<file path="src/rtl/learn_mode_scorer.sv">
// Learn-mode engine: pulls expected notes from the song FIFO, waits for the matching
// chord/octave and scores each note as hit, miss (timeout) or wrong press.
module learn_mode_scorer #(
  parameter int KEYS        = 8,
  parameter int OCT_W       = 2,
  parameter int TIMEOUT_CYC = 100_000_000,
  parameter int CNT_W       = 8
) (
  input  logic                  clk,
  input  logic                  rst_n,
  input  logic                  enable,
  input  logic                  clear,
  input  logic [KEYS-1:0]       buts,
  input  logic [OCT_W-1:0]      octave,
  input  logic [KEYS+OCT_W-1:0] note_data,
  input  logic                  note_valid,
  input  logic                  song_end,
  output logic                  note_pop,
  output logic [KEYS-1:0]       exp_keys,
  output logic [OCT_W-1:0]      exp_oct,
  output logic                  hit,
  output logic                  miss,
  output logic                  wrong,
  output logic [CNT_W-1:0]      hit_cnt,
  output logic [CNT_W-1:0]      miss_cnt,
  output logic [CNT_W-1:0]      wrong_cnt,
  output logic [CNT_W-1:0]      streak,
  output logic [CNT_W-1:0]      best_streak,
  output logic                  done
);

  localparam int TMR_W = (TIMEOUT_CYC > 1) ? $clog2(TIMEOUT_CYC) : 1;
  localparam logic [CNT_W-1:0] CNT_MAX = '1;

  typedef enum logic [2:0] {IDLE, FETCH, WAIT_KEY, RELEASE, DONE} state_t;

  state_t           state;
  logic [KEYS-1:0]  buts_q, buts_prev, note_keys;
  logic [OCT_W-1:0] oct_q;
  logic [TMR_W-1:0] timer;
  logic             match, timeout, wrong_press;
  logic [CNT_W-1:0] streak_inc;

  // FIFO words carry key 0 in the MSB; flip into buts order
  for (genvar i = 0; i < KEYS; i++) begin : g_rev
    assign note_keys[i] = note_data[KEYS+OCT_W-1-i];
  end

  function automatic logic [CNT_W-1:0] sat_inc(input logic [CNT_W-1:0] v);
    return (v == CNT_MAX) ? v : v + CNT_W'(1);
  endfunction

  assign match       = (buts_q == exp_keys) && (oct_q == exp_oct);
  assign timeout     = (TIMEOUT_CYC != 0) && (timer == TMR_W'(TIMEOUT_CYC - 1));
  assign wrong_press = |(buts_q & ~buts_prev & ~exp_keys);
  assign streak_inc  = sat_inc(streak);
  assign note_pop    = enable && (state == FETCH) && note_valid;

  always_ff @(posedge clk or negedge rst_n) begin
    if (!rst_n) begin
      state       <= IDLE;
      buts_q      <= '0;
      buts_prev   <= '0;
      oct_q       <= '0;
      timer       <= '0;
      exp_keys    <= '0;
      exp_oct     <= '0;
      hit         <= 1'b0;
      miss        <= 1'b0;
      wrong       <= 1'b0;
      hit_cnt     <= '0;
      miss_cnt    <= '0;
      wrong_cnt   <= '0;
      streak      <= '0;
      best_streak <= '0;
      done        <= 1'b0;
    end else begin
      buts_q    <= buts;
      buts_prev <= buts_q;
      oct_q     <= octave;
      hit       <= 1'b0;
      miss      <= 1'b0;
      wrong     <= 1'b0;
      if (!enable) begin
        state <= IDLE;
        done  <= 1'b0;
      end else begin
        case (state)
          IDLE: state <= FETCH;
          FETCH: begin
            if (note_valid) begin
              exp_keys <= note_keys;
              exp_oct  <= note_data[OCT_W-1:0];
              // all-zero keys is a rest: consumed silently, keep fetching
              if (|note_keys) begin
                state <= WAIT_KEY;
                timer <= '0;
              end
            end else if (song_end) begin
              state <= DONE;
              done  <= 1'b1;
            end
          end
          WAIT_KEY: begin
            timer <= timer + TMR_W'(1);
            if (match) begin
              hit     <= 1'b1;
              hit_cnt <= sat_inc(hit_cnt);
              streak  <= streak_inc;
              if (streak_inc > best_streak) best_streak <= streak_inc;
              state   <= RELEASE;
            end else if (timeout) begin
              miss     <= 1'b1;
              miss_cnt <= sat_inc(miss_cnt);
              streak   <= '0;
              state    <= RELEASE;
            end else if (wrong_press) begin
              wrong     <= 1'b1;
              wrong_cnt <= sat_inc(wrong_cnt);
              streak    <= '0;
            end
          end
          // a held chord must be let go before the next note can score
          RELEASE: if (buts_q == '0) state <= FETCH;
          DONE:    state <= DONE;
          default: state <= IDLE;
        endcase
      end
      if (clear) begin
        hit_cnt     <= '0;
        miss_cnt    <= '0;
        wrong_cnt   <= '0;
        streak      <= '0;
        best_streak <= '0;
      end
    end
  end

endmodule
</file>
<file path="config.mk">
export PLATFORM = asap7
export DESIGN_NAME = learn_mode_scorer
export DESIGN_NICKNAME = d
export VERILOG_FILES = /design/src/rtl/learn_mode_scorer.sv
export SDC_FILE = /design/constraint.sdc
export NUM_CORES = 1
export LEC_CHECK = 0
export ABC_CLOCK_PERIOD_IN_PS = 400
export BUFFER_PORTS_ARGS = -buffer_cell BUFx2_ASAP7_75t_R
export CAP_MARGIN = 0
export CORE_AREA = 1.5 1.5 13.9 16.5
export CORNER = BC
export CTS_CLUSTER_DIAMETER = 20
export DETAILED_ROUTE_END_ITERATION = 8
export DIE_AREA = 0 0 15.4 18
export HOLD_SLACK_MARGIN = 12.0
export PLACE_DENSITY = 0.68
export SLEW_MARGIN = 20
export SYNTH_ARGS = -nofsm -noshare
export SYNTH_HDL_FRONTEND = slang
export SYNTH_SLANG_ARGS = --single-unit
</file>
<file path="constraint.sdc">
# times in ps, capacitances in fF
create_clock -name clk -period 400 [get_ports clk]
set_clock_uncertainty 20 [all_clocks]
set_input_delay 120 -clock clk [delete_from_list [all_inputs] [get_ports clk]]
set_output_delay 120 -clock clk [all_outputs]
set_load 1 [all_outputs]
</file>
==> run metrics, run 1 <==
status=finished, final reports clean; M2 WL=590 µm; synth warn=1; die height=18 µm; CP endpoint kind=flop; gr usage total=0.0697; flop2flop setup slack=around 33 ps; via count=5670; final net count=~750; I/O Buffers=80; Post-CTS Setup Bufs=0; num rows=55; Worst-path clk slew=27 ps; Worst-Margin Slew=~130 ps; unrepaired setup endpoints after global routing=false; most common cell in the synthesized netlist=DFFASRHQNx1; min setup slack post-route=between 30 and 40 ps; vias in the first global route=5411; CTS Root Cell=BUFx4; Fin. Hold Viols=0; number of remaining DRC errors=0; post-cts resize count=0; Worst-Skew Late Latency=54 ps; max incr delay on CP=65 ps; f_max=2.72 GHz; final setup fails=0; CP max FO=16; Max Buffers Root-to-Sink=2; pin count of the biggest net entering global routing=54; Die ar.=approximately 280 µm²; share of cells above drive strength 1=0.284; Slew headroom=0.579; count of cell types in the netlist=43; cts hold-fix bufs=0; first-pass GRT wire length=2580 µm; HPWL after DPL=1230 µm; Mean Syn Cell Area=roughly 0.15 µm²; Gate Count Post-Synth=546; CTS Buf Count=9; Post-Route Setup TNS=0 ps; post-synthesis async set-or-reset flop share=1.00; Slowest-stage cell, CP=DFFASRHQNx1; final WL=1590 µm; CTS tree=done; Hold WC Path Type=flop to flop; final core occ=0.519; share of the synthesized area in the top cell type=0.478; WS Path Type=flop to flop; Crit path required time=419 ps; synthesized area=80.8 µm²; Die Wd=around 15 µm; post-place setup slack=between 20 and 30 ps; drt initial violations=131; Overflow after GRT=0; Min Clock Period, post-route=between 300 and 400 ps; M4 WL post-DR=125 µm; VDD IR max=3.22 mV; Design Power=just over 800 µW; Synth-to-Final Area Change=18.0%; critical path cell sequence=OR4x2, OR5x1, OA211x2, OA211x2, AOI22x1, AO221x1, OR3x1, AND3x2; DRT antenna net count=0; most frequent cells after synthesis=102 x DFFASRHQNx1, 79 x INVx1, 33 x NAND2x1; Num Clock Sinks=between 100 and 150; io pins=slightly above 80; Most common cell on crit path=OA211x2; CORE AREA=184 µm²; flop and latch count out of synthesis=102; Leakage Power=0.0450 µW; Data arrival, critical path=386 ps; largest area contributor in the netlist=DFFASRHQNx1; period utilization=0.919; Routed WL per cell=1.89 µm; ant diodes=0; register area share after synthesis=0.478; Top FF cell, synth=DFFASRHQNx1; DP Cell Count=824; max-slew violations=0; Initial DRT Pass Iterations=4; Max Cap Viol=0; Layout Cells excl Fill=840; Routed M3 length=around 830 µm; synth top area cells=DFFASRHQNx1 48%, INVx1 4.3%, XNOR2x2 4.2%; CP startpoint kind=flop; filler instances=about 990; gpl congestion=between 0.5 and 0.6; Starting Density=0.440; Vias/cell=6.75; pwr dens=8690 nW/µm²; H-tree depth=3
-- cells by family after synthesis --
kind of cell / share of synthesized area
other: 0.000541
buffers and inverters: 0.0720
adders and majority gates: 0.00162
DFF: 0.478
and+or+nand+nor: 0.239
AOI/OAI and AO/OA: 0.153
xor gates and xnor gates: 0.0556
-- flip-flops by register name, summed over array words and instances, names as in the netlist --
signal / flops
miss_cnt: 8
wrong: 1
done: 1
oct_q: 2
buts_prev: 8
hit_cnt: 8
wrong_cnt: 8
buts_q: 8
timer: 27
exp_keys: 8
best_streak: 8
miss: 1
exp_oct: 2
state: 3
hit: 1
streak: 8
-- metrics by stage --
step	hold WS [ps]	instance area (µm²)
6_report	22.1	95.4
5_1_grt	23.5	95.4
4_1_cts	21.7	95.4
3_5_place_dp	23.0	92.8
3_3_place_gp	22.5	92.8
2_1_floorplan	19.7	85.2
-- worst paths after layout --
| check | endpoint | cells after the start | startpoint |
|---|---|---|---|
| max reg2reg | best_streak[0]$_DFFE_PN0P_ | 8 | streak[2]$_DFFE_PN0P_ |
| max in group asynchronous | timer[5]$_DFFE_PN0P_ | 2 | rst_n |
| min in group asynchronous | hit_cnt[1]$_DFFE_PN0P_ | 1 | rst_n |
| min | buts_prev[3]$_DFF_PN0_ | 1 | buts_q[3]$_DFF_PN0_ |
| max | best_streak[0]$_DFFE_PN0P_ | 8 | streak[2]$_DFFE_PN0P_ |
| min reg2reg | buts_prev[3]$_DFF_PN0_ | 1 | buts_q[3]$_DFF_PN0_ |
-- critical path, delay by kind of cell (launching register included) --
kind / cells / cell delay (ps)
compound gates: 4 / 132
simple gates: 4 / 132
flops: 1 / 65
-- power by group --
group	internal (µW)	leakage, µW	switching [µW]
registers	306	0.0107	52.4
clock network	75.8	0.00151	160
logic	118	0.0327	117
-- per-layer routing --
layer,part of all wire,up-vias,GRT usage
M7,0,-,0
M6,0,0,0
M5,0.028,0,0.0166
M4,0.079,51,0.0238
M3,0.52,291,0.152
M2,0.37,3217,0.146
M1,-,2111,-
-- final cells by class --
class | instances | area, µm² | area share
clock buffers | 9 | 0.919 | 0.00963
flip-flops and latches | 102 | 38.7 | 0.405
tie cells | 102 | 4.46 | 0.0468
multi-input cells | 341 | 36.3 | 0.380
inverters | 79 | 3.46 | 0.0362
clock inverters | 7 | 1.62 | 0.0170
well taps | 110 | 3.21 | 0.0336
repair buffers | 90 | 6.77 | 0.0709
-- cells in the final DEF, fill, tap and decap left out, types with 3 or more instances in the layout --
cell type    count
OR5x1            7
BUFx3            9
DFFASRHQNx1    102
AO21x1          29
XOR2x2           7
BUFx4            9
OA21x2          12
AND3x1          32
OAI22x1          5
AOI21x1          6
CKINVDCx8        3
AND4x1          10
AND2x2          21
AO221x1          3
INVx5            3
INVx1           79
OA211x2         11
AOI22x1          3
NOR2x1          31
OR2x2           14
AO33x2           4
NAND3x1          3
BUFx2           80
NAND2x1         33
XNOR2x2         21
OAI21x1         19
OR3x1           27
TIEHIx1        102
OR4x1           22
Note: power is estimated with default switching activity, not from simulation.
==> run 2: changes to the inputs <==
--- a/config.mk
+++ b/config.mk
@@ -8,13 +8,13 @@
 export ABC_CLOCK_PERIOD_IN_PS = 400
 export BUFFER_PORTS_ARGS = -buffer_cell BUFx2_ASAP7_75t_R
 export CAP_MARGIN = 0
-export CORE_AREA = 1.5 1.5 13.9 16.5
+export CORE_AREA = 1.5 1.5 12.3 14.7
 export CORNER = BC
 export CTS_CLUSTER_DIAMETER = 20
 export DETAILED_ROUTE_END_ITERATION = 8
-export DIE_AREA = 0 0 15.4 18
+export DIE_AREA = 0 0 13.8 16.2
 export HOLD_SLACK_MARGIN = 12.0
-export PLACE_DENSITY = 0.68
+export PLACE_DENSITY = 0.84
 export SLEW_MARGIN = 20
 export SYNTH_ARGS = -nofsm -noshare
 export SYNTH_HDL_FRONTEND = slang
==> run metrics, run 2 (same netlist as run 1, synthesis figures left out) <==
status=finished, final reports clean; Worst Setup SP=streak[2]$_DFFE_PN0P_; Fin. Hold Viols=0; area of placed instances=between 90 and 100 µm²; VDD IR max=3.30 mV; gr usage total=0.0850; CP startpoint kind=flop; Reg area=38.7 µm²; ant diodes=0; DRT antenna net count=0; max-slew violations=0; fin area=94.7 µm²; Max Cap Viol=0; Post-Route Setup TNS=0 ps; filler instances=approximately 700; CORE AREA=approximately 140 µm²; CTS Root Cell=BUFx4; Vias/cell=6.86; Slew headroom=0.657; WS Path Type=flop to flop; H-tree depth=3; pwr dens=between 8000 and 9000 nW/µm²; Num Clock Sinks=approximately 100; first-pass GRT wire length=between 2000 and 3000 µm; CP endpoint kind=flop; Worst-Margin Slew=110 ps; Min Clock Period, post-route=363 ps; pin count of the biggest net entering global routing=54; Synth-to-Final Area Change=17.2%; DP Cell Count=810; Routed M3 length=~840 µm; HPWL after DPL=1230 µm; f_max=2.76 GHz; share of cells above drive strength 1=0.284; Initial DRT Pass Iterations=5; CP max FO=16; M2 WL=526 µm; Layout Cells excl Fill=826; M4 WL post-DR=158 µm; gpl congestion=0.545; Reg-to-Reg Start=streak[2]$_DFFE_PN0P_; Max Buffers Root-to-Sink=2; most flop-heavy register=timer; Data arrival, critical path=380 ps; final WL=1580 µm; via count=5666; period utilization=0.906; Starting Density=0.580; final setup fails=0; Routed WL per cell=1.91 µm; post-cts resize count=0; number of flip-flops in the largest register=27; Leakage Power=between 0.04 and 0.05 µW; Die Wd=13.8 µm; CTS Buf Count=9; Overflow after GRT=0; Worst-path clk slew=24 ps; num rows=48; area taken by multi-input logic gates=about 36 µm²; number of remaining DRC errors=0; Hold WC Path Type=flop to flop; Worst-Skew Late Latency=roughly 52 ps; CTS tree=done; WHS=21.2 ps; die height=16.2 µm; vias in the first global route=5411; Min-Delay Startpoint=buts_q[7]$_DFF_PN0_; drt initial violations=138; Die ar.=around 220 µm²; cts hold-fix bufs=0; Crit path required time=roughly 420 ps; final net count=751; final core occ=0.680; Post-CTS Setup Bufs=0; most frequent cells in the layout=102 x DFFASRHQNx1, 102 x TIEHIx1, 80 x BUFx2, 79 x INVx1, 33 x NAND2x1; io pins=around 80; unrepaired setup endpoints after global routing=false; I/O Buffers=80
==> run 2: cell count changes in the layout (fill, tap and decap cells not counted) <==
| cell | previous run | this run |
|---|---|---|
| CKINVDCx5p33 | 0 | 1 |
| CKINVDCx6p67 | 0 | 1 |
| CKINVDCx10 | 1 | 0 |
| INVx3 | 0 | 2 |
| CKINVDCx8 | 3 | 1 |
| INVx5 | 3 | 2 |
==> run 2: final timing paths <==
kind,cells past startpoint,slack [ps],end
max in group asynchronous,2,220,buts_q[7]$_DFF_PN0_
min in group asynchronous,1,61,streak[5]$_DFFE_PN0P_
worst min-delay path,1,21,buts_prev[7]$_DFF_PN0_
worst max-delay path,8,37,best_streak[3]$_DFFE_PN0P_
worst max register to register,8,37,best_streak[3]$_DFFE_PN0P_
worst min register to register,1,21,buts_prev[7]$_DFF_PN0_
==> run 2: power breakdown <==
group / switching, µW / internal (µW)
Clock: 146 / 70.5
Sequential: 52.4 / 306
Combinational: 119 / 118
Total: 318 / 494
==> run 2: worst max-delay path: stages (launching register included) <==
cell         delay [ps]
DFFASRHQNx1          65
OR4x2                53
OR5x1                35
OA211x2              26
OA211x2              31
AOI22x1              12
AO221x1              61
AND2x2               27
OA21x2               15
==> run 2: through the flow <==
stage               power, µW  setup WS (ps)
finish                    812           37.4
global route              839           30.9
CTS                       814           40.3
detailed placement        602           26.1
global placement          597           30.4
floorplan                 539           45.7
==> run 2: layout make-up <==
cell class,instances,share of cell area
flip-flops and latches,102,0.408
multi-input cells,341,0.383
repair buffers,90,0.0714
tie cells,102,0.0471
inverters,79,0.0365
well taps,96,0.0296
clock inverters,7,0.0142
clock buffers,9,0.00970
==> run 2: per-layer routing <==
layer  part of all wire  global-route usage  up-vias
M7                    0                   0        -
M2                 0.33               0.181     3124
M1                    -                   -     2111
M5                0.032              0.0211        0
M3                 0.53               0.186      381
M4                 0.10              0.0251       50
M6                    0                   0        0
==> run 3: changes to the inputs <==
--- a/config.mk
+++ b/config.mk
@@ -6,7 +6,7 @@
 export NUM_CORES = 1
 export LEC_CHECK = 0
 export ABC_CLOCK_PERIOD_IN_PS = 400
-export BUFFER_PORTS_ARGS = -buffer_cell BUFx2_ASAP7_75t_R
+export BUFFER_PORTS_ARGS = -buffer_cell BUFx4_ASAP7_75t_R
 export CAP_MARGIN = 0
 export CORE_AREA = 1.5 1.5 12.3 14.7
 export CORNER = BC
@@ -15,6 +15,7 @@
 export DIE_AREA = 0 0 13.8 16.2
 export HOLD_SLACK_MARGIN = 12.0
 export PLACE_DENSITY = 0.84
+export SKIP_LAST_GASP = 1
 export SLEW_MARGIN = 20
 export SYNTH_ARGS = -nofsm -noshare
 export SYNTH_HDL_FRONTEND = slang
==> constraint.sdc (replaced) <==
# times in ps, capacitances in fF
create_clock -name clk -period 400 [get_ports clk]
set_clock_uncertainty 20 [all_clocks]
set_input_delay 20 -clock clk [delete_from_list [all_inputs] [get_ports clk]]
set_output_delay 20 -clock clk [all_outputs]
set_load 1 [all_outputs]
==> run metrics, run 3 (same netlist as run 1, synthesis figures left out) <==
ant diodes=0; FF-to-FF path depth=8; f_max=2.73 GHz; filler instances=slightly below 600; first-pass GRT wire length=3250 µm; number of remaining DRC errors=0; CP endpoint kind=flop; die height=16.2 µm; final WL=2080 µm; Num Clock Sinks=102; Leakage Power=0.0526 µW; CTS Buf Count=9; Max Cap Viol=0; Worst-Margin Slew=175 ps; num rows=48; Initial DRT Pass Iterations=4; Min-Delay Startpoint=note_data[7]; most frequent cells in the layout=125 x BUFx2, 102 x DFFASRHQNx1, 102 x TIEHIx1, 89 x BUFx4, 79 x INVx1; Die ar.=224 µm²; Crit Reg-Reg Endpoint=best_streak[0]$_DFFE_PN0P_; gr usage total=0.112; VDD IR max=3.64 mV; Max Buffers Root-to-Sink=2; Starting Density=0.580; Worst-Skew Late Latency=54 ps; drt initial violations=266; WS Path Type=flop to flop; Overflow after GRT=0; final setup fails=0; Post-Route Setup TNS=0 ps; pwr dens=8550 nW/µm²; pin count of the biggest net entering global routing=between 100 and 150; Hold WC Path Type=primary input to flop; CTS Root Cell=BUFx4; share of cells above drive strength 1=0.384; Worst Setup SP=streak[2]$_DFFE_PN0P_; Vias/cell=7.00; Worst-path clk slew=29 ps; commonest non-fill, non-tap cell in the layout=BUFx2; Min Clock Period, post-route=366 ps; CTS tree=done; CORE AREA=139 µm²; Synth-to-Final Area Change=30.3%; Slew headroom=0.453; CP startpoint kind=flop; final net count=870; gpl congestion=0.550; Die Wd=around 14 µm; flop2flop setup slack=34 ps; io pins=roughly 80; unrepaired setup endpoints after global routing=false; post-place setup slack=43.6 ps; worst hold path depth=6; number of flip-flops in the largest register=27; max-slew violations=0; Data arrival, critical path=382 ps; status=finished, final reports clean; Routed WL per cell=2.20 µm; vias in the first global route=6254; HPWL after DPL=1200 µm; H-tree depth=3; I/O Buffers=80; via count=6615; DRT antenna net count=0; Hold Crit Endpoint=exp_keys[2]$_DFFE_PN0P_; Fin. Hold Viols=0; Crit path required time=416 ps; most flop-heavy register=timer; CP max FO=16; period utilization=0.914; min setup slack post-route=34.3 ps; Post-CTS Setup Bufs=0; Reg-to-Reg Start=streak[2]$_DFFE_PN0P_
## run 3: worst max-delay path by stage
stage	slack, ps	endpoint
2_1_floorplan	74	timer[24]$_DFFE_PN0P_
3_3_place_gp	50	best_streak[0]$_DFFE_PN0P_
3_5_place_dp	44	best_streak[0]$_DFFE_PN0P_
4_1_cts	38	best_streak[0]$_DFFE_PN0P_
5_1_grt	28	best_streak[0]$_DFFE_PN0P_
6_report	34	best_streak[0]$_DFFE_PN0P_
## run 3: cell type report
class | instances | area, µm² | share of cell area
flip-flops and latches | 102 | 38.7 | 0.367
well taps | 96 | 2.80 | 0.0266
inverters | 79 | 3.46 | 0.0328
clock buffers | 11 | 1.22 | 0.0116
repair buffers | 209 | 17.7 | 0.168
tie cells | 102 | 4.46 | 0.0424
clock inverters | 5 | 0.685 | 0.00651
multi-input cells | 341 | 36.3 | 0.345
## run 3: routing by layer
layer	vias to the layer above	GRT usage	wire length, µm
M6	0	0	0
M1	2349	-	-
M2	3581	0.212	599
M7	-	0	0
M4	104	0.0303	217
M5	0	0.0474	121
M3	581	0.254	1140
## run 3: per-stage QoR
step	std cells	power [µW]	utilization	cell area [µm²]	hold WS, ps
floorplan	647	539	-	85.2	-16.9
global placement	804	611	0.676	94.2	6.26
detailed placement	804	615	0.676	94.2	6.29
CTS	944	875	0.756	105	13.1
global route	945	918	0.756	105	12.2
finish	945	900	0.756	105	13.4
## run 3: worst max-delay path, cell delays in order, from the launching register on
cell,delay (ps)
DFFASRHQNx1,64
OR4x2,53
OR5x1,35
OA211x2,26
OA211x2,31
AOI22x1,12
AO221x1,61
OR3x1,23
AND3x2,20
## run 3: report_power, final
part	internal [µW]	switching (µW)	leakage, µW
logic	168	144	0.0405
clock network	83.9	142	0.00133
registers	306	56.6	0.0107
## run 3: what timing repair did
action | in CTS | in global routing
hold endpoints to repair | 136 | 1
endpoints found under the setup margin | 0 | 0
hold buffers | 124 | 1
